--- src/rtl/uart_rx_frame.sv ---
// uart_rx_frame: UART receiver that assembles WORD_COUNT characters into one wide word with parity/framing/timeout status
module uart_rx_frame #(
  parameter int         CLK_RATE     = 10000000,
  parameter int         BAUD_RATE    = 115200,
  parameter int         WORD_LEN     = 8,
  parameter int         WORD_COUNT   = 8,
  parameter logic [7:0] PARITY       = "L",
  parameter int         STOP         = 1,
  parameter int         TIMEOUT_BITS = 20
) (
  input  logic                           clk_i,
  input  logic                           rst_i,
  input  logic                           rx_i,
  output logic [WORD_LEN*WORD_COUNT-1:0] rx_data_o,
  output logic                           rx_valid_o,
  output logic                           rx_perr_o,
  output logic                           rx_ferr_o,
  output logic                           rx_timeout_o,
  output logic                           rx_busy_o
);
  localparam int DIV     = CLK_RATE / BAUD_RATE;
  localparam int HALF    = DIV / 2;
  localparam int GAP_CYC = TIMEOUT_BITS * DIV;
  localparam int CW      = $clog2(DIV + 1);
  localparam int GW      = $clog2(GAP_CYC + 1);
  localparam int IW      = $clog2(WORD_COUNT + 1);
  localparam int FW      = WORD_LEN * WORD_COUNT;
  localparam bit HAS_PAR = PARITY != "N";

  typedef enum logic [2:0] {S_IDLE, S_START, S_DATA, S_PAR, S_STOP, S_GAP, S_WAIT_HIGH} state_t;

  state_t              state, state_nxt;
  logic                rx_meta, rxs;
  logic [CW-1:0]       cnt;
  logic [GW-1:0]       gcnt;
  logic [3:0]          bcnt;
  logic [IW-1:0]       idx;
  logic [WORD_LEN-1:0] shreg;
  logic [FW-1:0]       slots, assembled;
  logic                perr_sticky, par_exp;
  logic                tick, start_det, start_ok, data_smp, par_smp;
  logic                ferr_ev, stop_done, finish, tout_ev;

  // two-flop synchroniser on the asynchronous line, idle-high out of reset
  always_ff @(posedge clk_i or posedge rst_i)
    if (rst_i) {rx_meta, rxs} <= 2'b11;
    else {rx_meta, rxs} <= {rx_i, rx_meta};

  // state register
  always_ff @(posedge clk_i or posedge rst_i)
    if (rst_i) state <= S_IDLE;
    else state <= state_nxt;

  // next-state logic; a false start mid-frame falls back to GAP so the gap timer keeps running
  always_comb begin
    state_nxt = state;
    case (state)
      S_IDLE:      if (!rxs) state_nxt = S_START;
      S_START:     if (tick) state_nxt = rxs ? (idx != '0 ? S_GAP : S_IDLE) : S_DATA;
      S_DATA:      if (tick && bcnt == 4'(WORD_LEN - 1)) state_nxt = HAS_PAR ? S_PAR : S_STOP;
      S_PAR:       if (tick) state_nxt = S_STOP;
      S_STOP:      if (ferr_ev) state_nxt = S_WAIT_HIGH;
                   else if (stop_done) state_nxt = finish ? S_IDLE : S_GAP;
      S_GAP:       if (!rxs) state_nxt = S_START;
                   else if (tout_ev) state_nxt = S_IDLE;
      S_WAIT_HIGH: if (rxs) state_nxt = S_IDLE;
      default:     state_nxt = S_IDLE;
    endcase
  end

  // per-state control events and the frame image with the current character dropped into its slot
  always_comb begin
    tick      = cnt == '0;
    start_det = (state == S_IDLE || state == S_GAP) && !rxs;
    start_ok  = state == S_START && tick && !rxs;
    data_smp  = state == S_DATA && tick;
    par_smp   = state == S_PAR && tick;
    ferr_ev   = state == S_STOP && tick && !rxs;
    stop_done = state == S_STOP && tick && rxs && bcnt == 4'(STOP - 1);
    finish    = stop_done && idx == IW'(WORD_COUNT - 1);
    tout_ev   = state == S_GAP && rxs && gcnt == '0;
    par_exp   = PARITY == "E" ? ^shreg : PARITY == "O" ? ~^shreg : PARITY == "H";
    assembled = slots;
    assembled[int'(idx) * WORD_LEN +: WORD_LEN] = shreg;
  end

  // bit timing, shift register, slot storage, gap timer and sticky parity flag
  always_ff @(posedge clk_i or posedge rst_i)
    if (rst_i) begin
      cnt         <= '0;
      gcnt        <= '0;
      bcnt        <= '0;
      idx         <= '0;
      shreg       <= '0;
      slots       <= '0;
      perr_sticky <= 1'b0;
    end else begin
      if (start_det) cnt <= CW'(HALF - 1);
      else if (state inside {S_START, S_DATA, S_PAR, S_STOP}) cnt <= tick ? CW'(DIV - 1) : cnt - CW'(1);
      if (start_ok || par_smp) bcnt <= '0;
      else if (data_smp) bcnt <= bcnt == 4'(WORD_LEN - 1) ? '0 : bcnt + 4'd1;
      else if (state == S_STOP && tick && rxs) bcnt <= bcnt + 4'd1;
      if (data_smp) shreg <= {rxs, shreg[WORD_LEN-1:1]};
      if (finish || ferr_ev || tout_ev) idx <= '0;
      else if (stop_done) idx <= idx + IW'(1);
      if (stop_done) slots <= assembled;
      if (stop_done) gcnt <= GW'(GAP_CYC - 1);
      else if (state == S_GAP && gcnt != '0) gcnt <= gcnt - GW'(1);
      if (finish || ferr_ev || tout_ev) perr_sticky <= 1'b0;
      else if (par_smp && rxs != par_exp) perr_sticky <= 1'b1;
    end

  // registered outputs: status pulses, frame publish and busy flag
  always_ff @(posedge clk_i or posedge rst_i)
    if (rst_i) begin
      rx_data_o    <= '0;
      rx_valid_o   <= 1'b0;
      rx_perr_o    <= 1'b0;
      rx_ferr_o    <= 1'b0;
      rx_timeout_o <= 1'b0;
      rx_busy_o    <= 1'b0;
    end else begin
      rx_valid_o   <= finish;
      rx_ferr_o    <= ferr_ev;
      rx_timeout_o <= tout_ev;
      if (finish) rx_data_o <= assembled;
      if (finish) rx_perr_o <= perr_sticky;
      if (start_ok) rx_busy_o <= 1'b1;
      else if (finish || ferr_ev || tout_ev) rx_busy_o <= 1'b0;
    end
endmodule

--- config.mk ---
export PLATFORM = ihp-sg13g2
export DESIGN_NAME = uart_rx_frame
export DESIGN_NICKNAME = d
export VERILOG_FILES = /design/src/rtl/uart_rx_frame.sv
export SDC_FILE = /design/constraint.sdc
export NUM_CORES = 1
export LEC_CHECK = 0
export ABC_AREA = 1
export BUFFER_PORTS_ARGS = -buffer_cell sg13g2_buf_2
export CORE_MARGIN = 30
export CORE_UTILIZATION = 30
export DETAILED_ROUTE_END_ITERATION = 7
export HOLD_SLACK_MARGIN = 0.15
export SYNTH_ARGS = -nofsm -noshare
export SYNTH_HDL_FRONTEND = slang
export SYNTH_SLANG_ARGS = --single-unit
--- constraint.sdc ---
create_clock -name clk_i -period 7.35 [get_ports clk_i]
set_input_delay 1.47 -clock clk_i [delete_from_list [all_inputs] [get_ports clk_i]]
set_output_delay 1.47 -clock clk_i [all_outputs]
set_load 0.02 [all_outputs]
== After elaboration in Yosys (flattened, before gate mapping) ==
Index checks and enable logic that the tools add are counted.
Operators by class
  multiply operators: 0
  bitwise gates (word level): 0
  order comparisons: 0
  eq/ne operators: 15
  div/mod/pow operators: 0
  muxes and demuxes: 29
  add/subtract/negate cells: 5
  reduce and logical (&&, ||, !) cells: 34
  shift operators: 2
Operators by type and width (count)
  bitwise mux 64 bit: 1
  variable shift 8 x 33 -> 64 bit (first input constant): 1
  indexed part select 8 x 33 -> 64 bit: 1
  two-way mux 3 bit: 12
  negation 7 -> 33 bit: 1
  two-way mux 4 bit: 6
  two-way mux 11 bit: 2
  two-way mux 7 bit: 3
  case mux 3 bit (7 select lines): 1
  logical AND 1 bit: 15
  zero test 11 bit: 1
  nonzero test 11 bit: 1
  subtractor 11 x 1 -> 11 bit (second input constant): 1
  inequality test 2 bit (second input constant): 5
  nonzero test 2 bit: 5
  equality test 3 bit (second input constant): 3
  adder 4 x 1 -> 4 bit (second input constant): 2
  equality test 4 x 3 -> 1 bit (second input constant): 2
  nonzero test 4 bit: 2
  zero test 7 bit: 1
  AND reduction 7 bit: 1
  subtractor 7 x 1 -> 7 bit (second input constant): 1
  equality test 3 x 2 -> 1 bit (second input constant): 2
  inequality test 3 bit (second input constant): 2
  7 further kinds: 13
Storage, ports and cells
  output and inout port bits: 69
  memories: 0
  bits of input ports: 3
  RAM bits: 0
  latch bits: 0
  flip-flop bits (word level): 173
  ROM bits: 0

== Longest topological paths before layout ==
Gate-level depths: netlist (run 1).
  depth after elaboration: 9
  depth in mapped cells: 11
  gate-level depth less buffers: 10

== Worst setup path before layout (run 1) ==
OpenSTA, ideal clock, no wires.
  path kind: register -> output
  start point: register rx_data_o[0]
  end point: output rx_data_o[0]
  cell stages (with the launch flop): 1
  arrival time: 0.212 ns
  required time: 5.880 ns
  buffers on the path: 0
  slack: 5.668 ns
  cell sequence: dfrbpq_1
RTL lines
  from (decl): line 14  | output logic [WORD_LEN*WORD_COUNT-1:0] rx_data_o,
  from (signal assigned): line 126  | if (finish) rx_data_o <= assembled;
No word-level cell between the ends.

==> impl_results.md, run 1 <==
* Power share of the sequential group at 55.0%
* P_leak at 2050 nW
* Internal power at 2.03 mW
* Max IR drop VDD at 5200 uV
* Crit start category: primary input
* Layout cell share with drive strength beyond 1 at 12.7%
* Synth unique cells at 28
* Final nets at 1,078
* Max Slew Vio Count at 0
* Req. time, crit path at 7.55 ns
* Sequential cell area fraction in the yosys report at 57.8%
* Top_reg_cell synth: dfrbpq_1
* Clock share of power at 39.0%
* Worst-margin pin slew at 0.606 ns
* Die H at 280 microns
* Worst-Skew Late Latency at 0.37 ns
* Endpoints failing hold at 0
* IO buf count at 71
* Hpwl dp at 21,300 microns
* CP endpoint kind: asynchronous set/reset pin
* Num tapcells at 0
* Pin count of the biggest net entering global routing at 17
* Status: finished with violations
* CTS tree: built
* Core box area at 48,200 sq um
* Number of global-route vias before repair at 6,653
* Syn-to-layout area delta at 15.1%
* Tcrit/Tclk final at 34.3%
* Die ar. at 78,600 sq um
* Antenna violations before repair at 0
* Slew HR at 75.8%
* Comb pwr share at 6.0%
* Final instance area at 16,800 sq um
* Mapped Area at 14,600 sq um
* Max-fanout violation count at 1
* Flop2flop setup slack at 5.07 ns
* Clk_skew at 0.00796 ns
* DIE WIDTH at 280 microns
* Hold Worst Slack at 0.194 ns
* GRT busiest layer: Metal2
* Worst-path maximum fanout at 8
* DRC Markers at 0
* Ant diodes at 0
* Final Util at 34.8%
* Post-DR wirelength/cell at 25.7 microns
* Postcts setup bufs at 0
* Post-Place Cell Area at 15,200 sq um
* Synth Instances at 915
* Routed wire length at 27,900 microns
* Switch Pwr at 0.419 mW
* GP Congestion at 0.501
* Initial Utilization at 30.2%
* Violated checks: max-fanout violations
* TritonCTS Buffers at 49
* Pwr Total at 2.45 mW
* Unrepaired setup endpoints after global routing: false
* Syn_nets at 918
* Number of I/O pins at 72
* 1st-iter DRT viols at 334
* Max Cap Viol at 0
* Metal2 Use GR at 11.3%
* Sw Ratio at 17.1%
* Fmax at 397 MHz
* Pwr per Cell Area at 146 nW/um^2
* First-pass iteration count of the detailed router at 4
* Synthesized area per cell at 15.9 sq um
* Setup-failing EPs final at 0
* Global-route usage over all layers at 4.75%
* Antenna Nets Post-Route at 0
* Post-cts resize count at 0
* Reg clk slew, reported paths at 0.03 ns
* Crit path kind: primary input to asynchronous set/reset pin
* Metal3 usage at 7.95%
* CTS Buffer Depth at 3
* Seq cells post-synth at 172
* Synth warn at 1
* First-pass GRT wire length at 43,000 microns
* Vias per cell at 5.85
* Via count at 6,342
* CP arrival at 2.71 ns
* Final TNS setup at 0 ns
* Hold WC Path Type: flop to flop
* Root Driver: buf_8
* Cells on worst reg2reg path at 11
* Metal4 global-route usage at 0.0221%
* Clock Sinks at 172
* Rows at 58
* H-Tree Level Count at 5
* Grt total ovfl at 0
* WHS Path Cells at 0
* Post-layout minimum cycle time at 2.52 ns
* # hold bufs at CTS at 0
[sequential cells by signal (all words and copies together) (netlist names)]
signal        cells
bcnt              4
cnt               7
gcnt             11
idx               4
perr_sticky       1
rx_busy_o         1
rx_data_o        64
rx_ferr_o         1
rx_meta           1
rx_perr_o         1
rx_timeout_o      1
rx_valid_o        1
rxs               1
shreg             8
slots            63
state             3
[cell usage in the layout (no fill, tap or decap)]
cell type	instances
nand2_1	218
nand2_2	11
nor2_2	4
buf_2	71
nor4_1	1
nand4_1	2
buf_1	83
dfrbpq_1	172
nor2_1	47
nor2b_2	1
nor3_2	1
a22oi_1	3
nor3_1	13
or2_1	1
inv_16	1
o21ai_1	217
a21oi_1	20
inv_1	132
nand3b_1	4
nand2b_1	4
buf_16	16
and2_1	1
a221oi_1	1
nand3_1	20
xnor2_1	3
buf_8	33
nor2b_1	5
[kinds of logic (layout without fill, tap and decap cells)]
group | Yosys count | after routing | share of synthesized area (%)
flops | 172 | 172 | 57.8
compound gates | 241 | 241 | 15.1
buf+inv | 166 | 336 | 8.93
xor+xnor | 3 | 3 | 0.299
simple gates | 333 | 333 | 17.8
[final cells by class]
class / count / area (sq um)
Fill cell: 3085 / 31400
Clock buffer: 49 / 1500
Timing Repair Buffer: 154 / 1250
Clock inverter: 12 / 65.3
Multi-Input combinational cell: 577 / 4840
Sequential cell: 172 / 8430
Inverter: 121 / 688
[per-stage QoR]
step / setup WS, ns / std cells
after floorplan: 2.75 / 915
after global placement: 4.40 / 1024
after detailed placement: 4.40 / 1024
after CTS: 4.78 / 1085
after global routing: 4.68 / 1085
final: 4.83 / 1085
[power by group through the flow]
| stage | registers (mW) | logic, mW | clock network, mW |
|---|---|---|---|
| finish | 1.35 | 0.147 | 0.956 |
| global route | 1.35 | 0.166 | 1.01 |
| CTS | 1.35 | 0.147 | 0.965 |
| detailed placement | 1.36 | 0.146 | 0 |
| global placement | 1.36 | 0.143 | 0 |
| floorplan | 1.36 | 0.115 | 0 |
[metal layers]
| layer | routed length [microns] | vias to the layer above | part of all wire (%) |
|---|---|---|---|
| Metal1 | - | 3398 | - |
| Metal2 | 14400 | 2838 | 52 |
| Metal3 | 12900 | 106 | 46 |
| Metal4 | 569 | 0 | 2.0 |
| Metal5 | 0 | - | 0 |
[cells in the mapped netlist, types with 5 or more instances]
master / count / share of area, %
nand3_1: 20 / 1.2
nand2_2: 11 / 0.82
nand2_1: 218 / 11
a21oi_1: 20 / 1.2
buf_1: 14 / 0.70
dfrbpq_1: 172 / 58
o21ai_1: 217 / 14
buf_4: 13 / 1.3
inv_1: 120 / 4.5
buf_2: 10 / 0.62
buf_8: 6 / 0.97
nor2b_1: 5 / 0.31
nor3_1: 13 / 0.81
nor2_1: 47 / 2.3
[critical path, stage by stage]
cell,delay (ns)
buf_2,0.06
inv_1,0.10
buf_1,0.21
buf_1,0.21
buf_1,0.21
buf_1,0.22
buf_1,0.23
[worst paths after layout]
| path | start | to |
|---|---|---|
| hold reg to reg | rx_meta | rxs |
| min in group asynchronous | rst_i | slots[1] |
| setup / recovery | rst_i | rx_data_o[45] |
| setup reg to reg | state[1] | rx_data_o[42] |
| max in group clk_i | state[1] | rx_data_o[42] |
| hold / removal | rx_meta | rxs |
No activity file was read; power rests on OpenSTA's default activity.
==> run 2: changes to the inputs <==
==> constraint.sdc (replaced) <==
create_clock -name clk_i -period 2.5 [get_ports clk_i]
set_input_delay 0.5 -clock clk_i [delete_from_list [all_inputs] [get_ports clk_i]]
set_output_delay 0.5 -clock clk_i [all_outputs]
set_load 0.02 [all_outputs]
==> impl_results.md, run 2 (same netlist as run 1, synthesis figures left out) <==
* Routed wire length at 28,600 microns
* CP arrival at 2.26 ns
* Clock Sinks at 172
* Slew HR at 68.7%
* Crit start category: flop
* DRC Markers at 0
* Final nets at 1,088
* Largest registers: rx_data_o: 64 flops, slots: 63 flops, gcnt: 11 flops
* Post-cts resize count at 0
* Crit path kind: flop to flop
* Core box area at 48,200 sq um
* Violated checks: max-fanout violations
* CP endpoint kind: flop
* Hpwl dp at 21,900 microns
* Max Slew Vio Count at 0
* GP Congestion at 0.502
* TritonCTS Buffers at 49
* Setup-failing EPs final at 0
* Commonest non-fill, non-tap cell in the layout: nand2_1
* First-pass iteration count of the detailed router at 4
* # hold bufs at CTS at 0
* Status: finished with violations
* Post-DR wirelength/cell at 26.2 microns
* Max IR drop VDD at 7490 uV
* Hold WC Path Type: flop to flop
* Clk_skew at 0.00697 ns
* Worst-margin pin slew at 0.786 ns
* Largest register FFs at 64
* Layout cell share with drive strength beyond 1 at 13.4%
* Most frequent cells in the layout: nand2_1, o21ai_1, dfrbpq_1
* Pwr per Cell Area at 428 nW/um^2
* Via count at 6,411
* Max Cap Viol at 0
* Metal3 routed wirelength at 13,000 microns
* Switch Pwr at 1.25 mW
* Unrepaired setup endpoints after global routing: false
* Ant diodes at 0
* Antenna violations before repair at 0
* Worst-path maximum fanout at 8
* Metal2 wire length at 15,100 microns
* IO buf count at 71
* Internal power at 5.97 mW
* Grt total ovfl at 0
* Sw Ratio at 17.2%
* Comb pwr share at 6.0%
* Syn-to-layout area delta at 15.8%
* Rows at 58
* First-pass GRT wire length at 44,600 microns
* Pin count of the biggest net entering global routing at 17
* H-Tree Level Count at 5
* Req. time, crit path at 2.74 ns
* 1st-iter DRT viols at 321
* Final TNS setup at 0 ns
* Post-layout minimum cycle time at 2.01 ns
* Tcrit/Tclk final at 80.5%
* P_leak at 2040 nW
* Antenna Nets Post-Route at 0
* Fmax at 497 MHz
* DIE WIDTH at 280 microns
* Global-route usage over all layers at 4.93%
* Vias per cell at 5.85
* Postcts setup bufs at 0
* Metal4 WL at 427 microns
* Max-fanout violation count at 1
* Power share of the sequential group at 54.9%
* Die ar. at 78,600 sq um
* Root Driver: buf_8
* Number of I/O pins at 72
* CTS Buffer Depth at 3
* Pwr Total at 7.22 mW
* Reg clk slew, reported paths at 0.03 ns
* Num tapcells at 0
* Clock share of power at 39.1%
* Initial Utilization at 30.2%
* Die H at 280 microns
* Endpoints failing hold at 0
* CTS tree: built
* Reg with most FFs: rx_data_o
* Worst-Skew Late Latency at 0.38 ns
* Number of global-route vias before repair at 6,696
==> run 2: cell types whose count changed in the layout (fill, tap and decap cells not counted) <==
| cell | delta |
|---|---|
| buf_4 | +3 |
| inv_1 | -1 |
| buf_1 | +2 |
| buf_2 | +5 |
| inv_2 | +1 |
==> run 2: layer usage <==
layer | global-route usage [%] | part of all wire (%) | vias up
Metal5 | 0 | 0.27 | -
Metal4 | 0.0388 | 1.5 | 8
Metal1 | - | - | 3429
Metal2 | 11.9 | 53 | 2888
Metal3 | 8.20 | 45 | 86
==> run 2: cell type report <==
cell class              instances  area [sq um]
clock inverters                12          65.3
fillers                      3134         31300
inverters                     121           689
clock buffers                  49          1500
flip-flops and latches        172          8430
multi-input cells             577          4840
repair buffers                164          1350
==> run 2: worst paths after layout <==
path | startpoint | end | slack (ns) | cells past startpoint
max | state[1] | rx_data_o[28] | 0.49 | 8
min | rx_meta | rxs | 0.19 | 0
max reg2reg | state[1] | rx_data_o[28] | 0.49 | 8
min reg2reg | rx_meta | rxs | 0.19 | 0
max in group asynchronous | rst_i | slots[49] | 1.37 | 5
min in group asynchronous | rst_i | rx_data_o[8] | 0.57 | 3
==> run 2: worst max-delay path: stages (launching register included) <==
cell	delay, ns
dfrbpq_1	0.20
inv_1	0.10
nand3_1	0.20
nor3_2	0.18
nand4_1	0.67
buf_4	0.25
buf_1	0.15
nand2_1	0.07
o21ai_1	0.06
==> run 2: power groups by stage <==
stage | Clock [mW] | Sequential, mW | Combinational [mW]
after global routing | 2.98 | 3.97 | 0.502
final | 2.82 | 3.97 | 0.434
after global placement | 0 | 3.99 | 0.421
after detailed placement | 0 | 4.00 | 0.430
after CTS | 2.85 | 3.97 | 0.433
after floorplan | 0 | 3.99 | 0.337
==> run 2: stage by stage <==
stage          instance area [sq um]  util, %  hold slack (ns)  setup WS (ns)  cells
6_report                       16900     35.0            0.193          0.487   1095
5_1_grt                        16900     35.0            0.198          0.225   1095
4_1_cts                        16900     35.0            0.194          0.463   1095
3_5_place_dp                   15300     31.8            0.186          0.471   1034
3_3_place_gp                   15300     31.8            0.186          0.516   1034
2_1_floorplan                  14600        -            0.184          0.304    915
==> run 3: changes to the inputs <==
==> constraint.sdc (replaced) <==
create_clock -name clk_i -period 1.9 [get_ports clk_i]
set_input_delay 0.38 -clock clk_i [delete_from_list [all_inputs] [get_ports clk_i]]
set_output_delay 0.38 -clock clk_i [all_outputs]
set_load 0.02 [all_outputs]
==> impl_results.md, run 3 (same netlist as run 1, synthesis figures left out) <==
* Status: finished with violations
* Violated checks: max-fanout violations
* Rows at 58
* GP Congestion at 0.501
* 1st-iter DRT viols at 315
* Crit path kind: flop to flop
* Worst-Skew Late Latency at 0.37 ns
* Number of global-route vias before repair at 6,758
* Commonest non-fill, non-tap cell in the layout: nand2_1
* Final nets at 1,104
* Req. time, crit path at 2.14 ns
* Reg with most FFs: rx_data_o
* Die H at 280 microns
* Fillers at 3,089
* Routed wire length at 29,700 microns
* WHS Path Cells at 0
* Post-layout minimum cycle time at 1.67 ns
* Largest registers: rx_data_o: 64 flops, slots: 63 flops, gcnt: 11 flops
* Syn-to-layout area delta at 16.6%
* Tcrit/Tclk final at 88.0%
* Hold WC Path Type: flop to flop
* Pin count of the biggest net entering global routing at 17
* H-Tree Level Count at 5
* Internal power at 7.86 mW
* Final TNS setup at 0 ns
* Setup-failing EPs final at 0
* First-pass GRT wire length at 45,900 microns
* Crit start category: flop
* Power share of the sequential group at 54.9%
* Final instance area at 17,000 sq um
* Max Slew Vio Count at 0
* CTS tree: built
* Max IR drop VDD at 10,500 uV
* Via count at 6,606
* Fmax at 598 MHz
* Pwr per Cell Area at 560 nW/um^2
* CTS Buffer Depth at 3
* Ant diodes at 0
* Reg clk slew, reported paths at 0.03 ns
* Die ar. at 78,600 sq um
* Sw Ratio at 17.3%
* Switch Pwr at 1.64 mW
* Hold Worst Slack at 0.192 ns
* Root Driver: buf_8
* Slew HR at 83.1%
* CP arrival at 1.91 ns
* Num tapcells at 0
* Max-fanout violation count at 1
* Most frequent cells in the layout: nand2_1, o21ai_1, dfrbpq_1
* Worst-margin pin slew at 0.424 ns
* Global-route usage over all layers at 5.06%
* Vias per cell at 5.95
* P_leak at 2040 nW
* IO buf count at 71
* Antenna violations before repair at 0
* TritonCTS Buffers at 49
* Cells on worst reg2reg path at 10
* First-pass iteration count of the detailed router at 4
* DIE WIDTH at 280 microns
* Largest register FFs at 64
* Clock Sinks at 172
* Grt total ovfl at 0
* Initial Utilization at 30.2%
* CP endpoint kind: flop
* Clock share of power at 38.9%
* Number of I/O pins at 72
* Unrepaired setup endpoints after global routing: false
* Max Cap Viol at 0
* Core box area at 48,200 sq um
* Endpoints failing hold at 0
* Clk_skew at 0.00622 ns
* Post-Place Cell Area at 15,400 sq um
* Worst-path maximum fanout at 8
* Hpwl dp at 22,800 microns
* Comb pwr share at 6.2%
* Antenna Nets Post-Route at 0
* Layout cell share with drive strength beyond 1 at 13.1%
* Post-DR wirelength/cell at 26.7 microns
* DRC Markers at 0
run 3: cell count changes in the layout (fill, tap and decap cells not counted):
cell           delta
buf_1            +17
buf_4             -2
dlygate4sd3_1     +1
inv_2             -1
inv_4             +1
run 3: worst paths after layout:
| path | startpoint | endpoint | slack, ns |
|---|---|---|---|
| max in group asynchronous | rst_i | slots[24] | 1.02 |
| min reg2reg | rx_meta | rxs | 0.19 |
| max reg2reg | cnt[0] | rx_data_o[26] | 0.23 |
| max | cnt[0] | rx_data_o[26] | 0.23 |
| min | rx_meta | rxs | 0.19 |
| min in group asynchronous | rst_i | slots[30] | 0.37 |
run 3: repair_timing:
action,in CTS,in global routing
hold buffers,1,0
setup buffers,0,2
endpoints found under the setup margin,0,2
hold endpoints to repair,1,0
gates resized for setup,0,0
run 3: stage by stage:
step | setup WS [ns] | power, mW | util (%) | cells
after detailed placement | 0.231 | 5.84 | 31.9 | 1047
after CTS | 0.221 | 9.54 | 35.2 | 1109
final | 0.228 | 9.51 | 35.2 | 1111
after floorplan | 0.560 | 5.69 | - | 915
after global routing | 0.0384 | 9.79 | 35.2 | 1111
after global placement | 0.305 | 5.82 | 31.9 | 1047
run 3: critical path, cell delays in order, from the launching register on:
cell      delay, ns
dfrbpq_1       0.20
nor2_2         0.10
nand3_1        0.19
nor3_2         0.16
nand3_1        0.09
buf_1          0.19
inv_16         0.05
buf_1          0.13
buf_1          0.20
nand2_1        0.12
o21ai_1        0.11
run 3: power by group through the flow:
stage | clock network (mW) | logic [mW] | registers, mW
2_1_floorplan | 0 | 0.444 | 5.24
3_3_place_gp | 0 | 0.567 | 5.25
3_5_place_dp | 0 | 0.579 | 5.26
4_1_cts | 3.74 | 0.584 | 5.21
5_1_grt | 3.89 | 0.674 | 5.22
6_report | 3.70 | 0.589 | 5.22
run 3: layout make-up:
class | count | area, sq um | area share [%]
sequential | 172 | 8430 | 49.6
inverter | 121 | 693 | 4.08
timing repair buffer | 180 | 1460 | 8.60
clock buffer | 49 | 1500 | 8.85
clock inverter | 12 | 65.3 | 0.384
multi-input combinational | 577 | 4840 | 28.5
run 3: routing by layer:
metal   global-route usage, %  routed length (microns)  up-vias
Metal5                      0                        0        -
Metal4                 0.0332                      628        0
Metal3                   8.34                    13600      106
Metal2                   12.3                    15400     3047
Metal1                      -                        -     3453
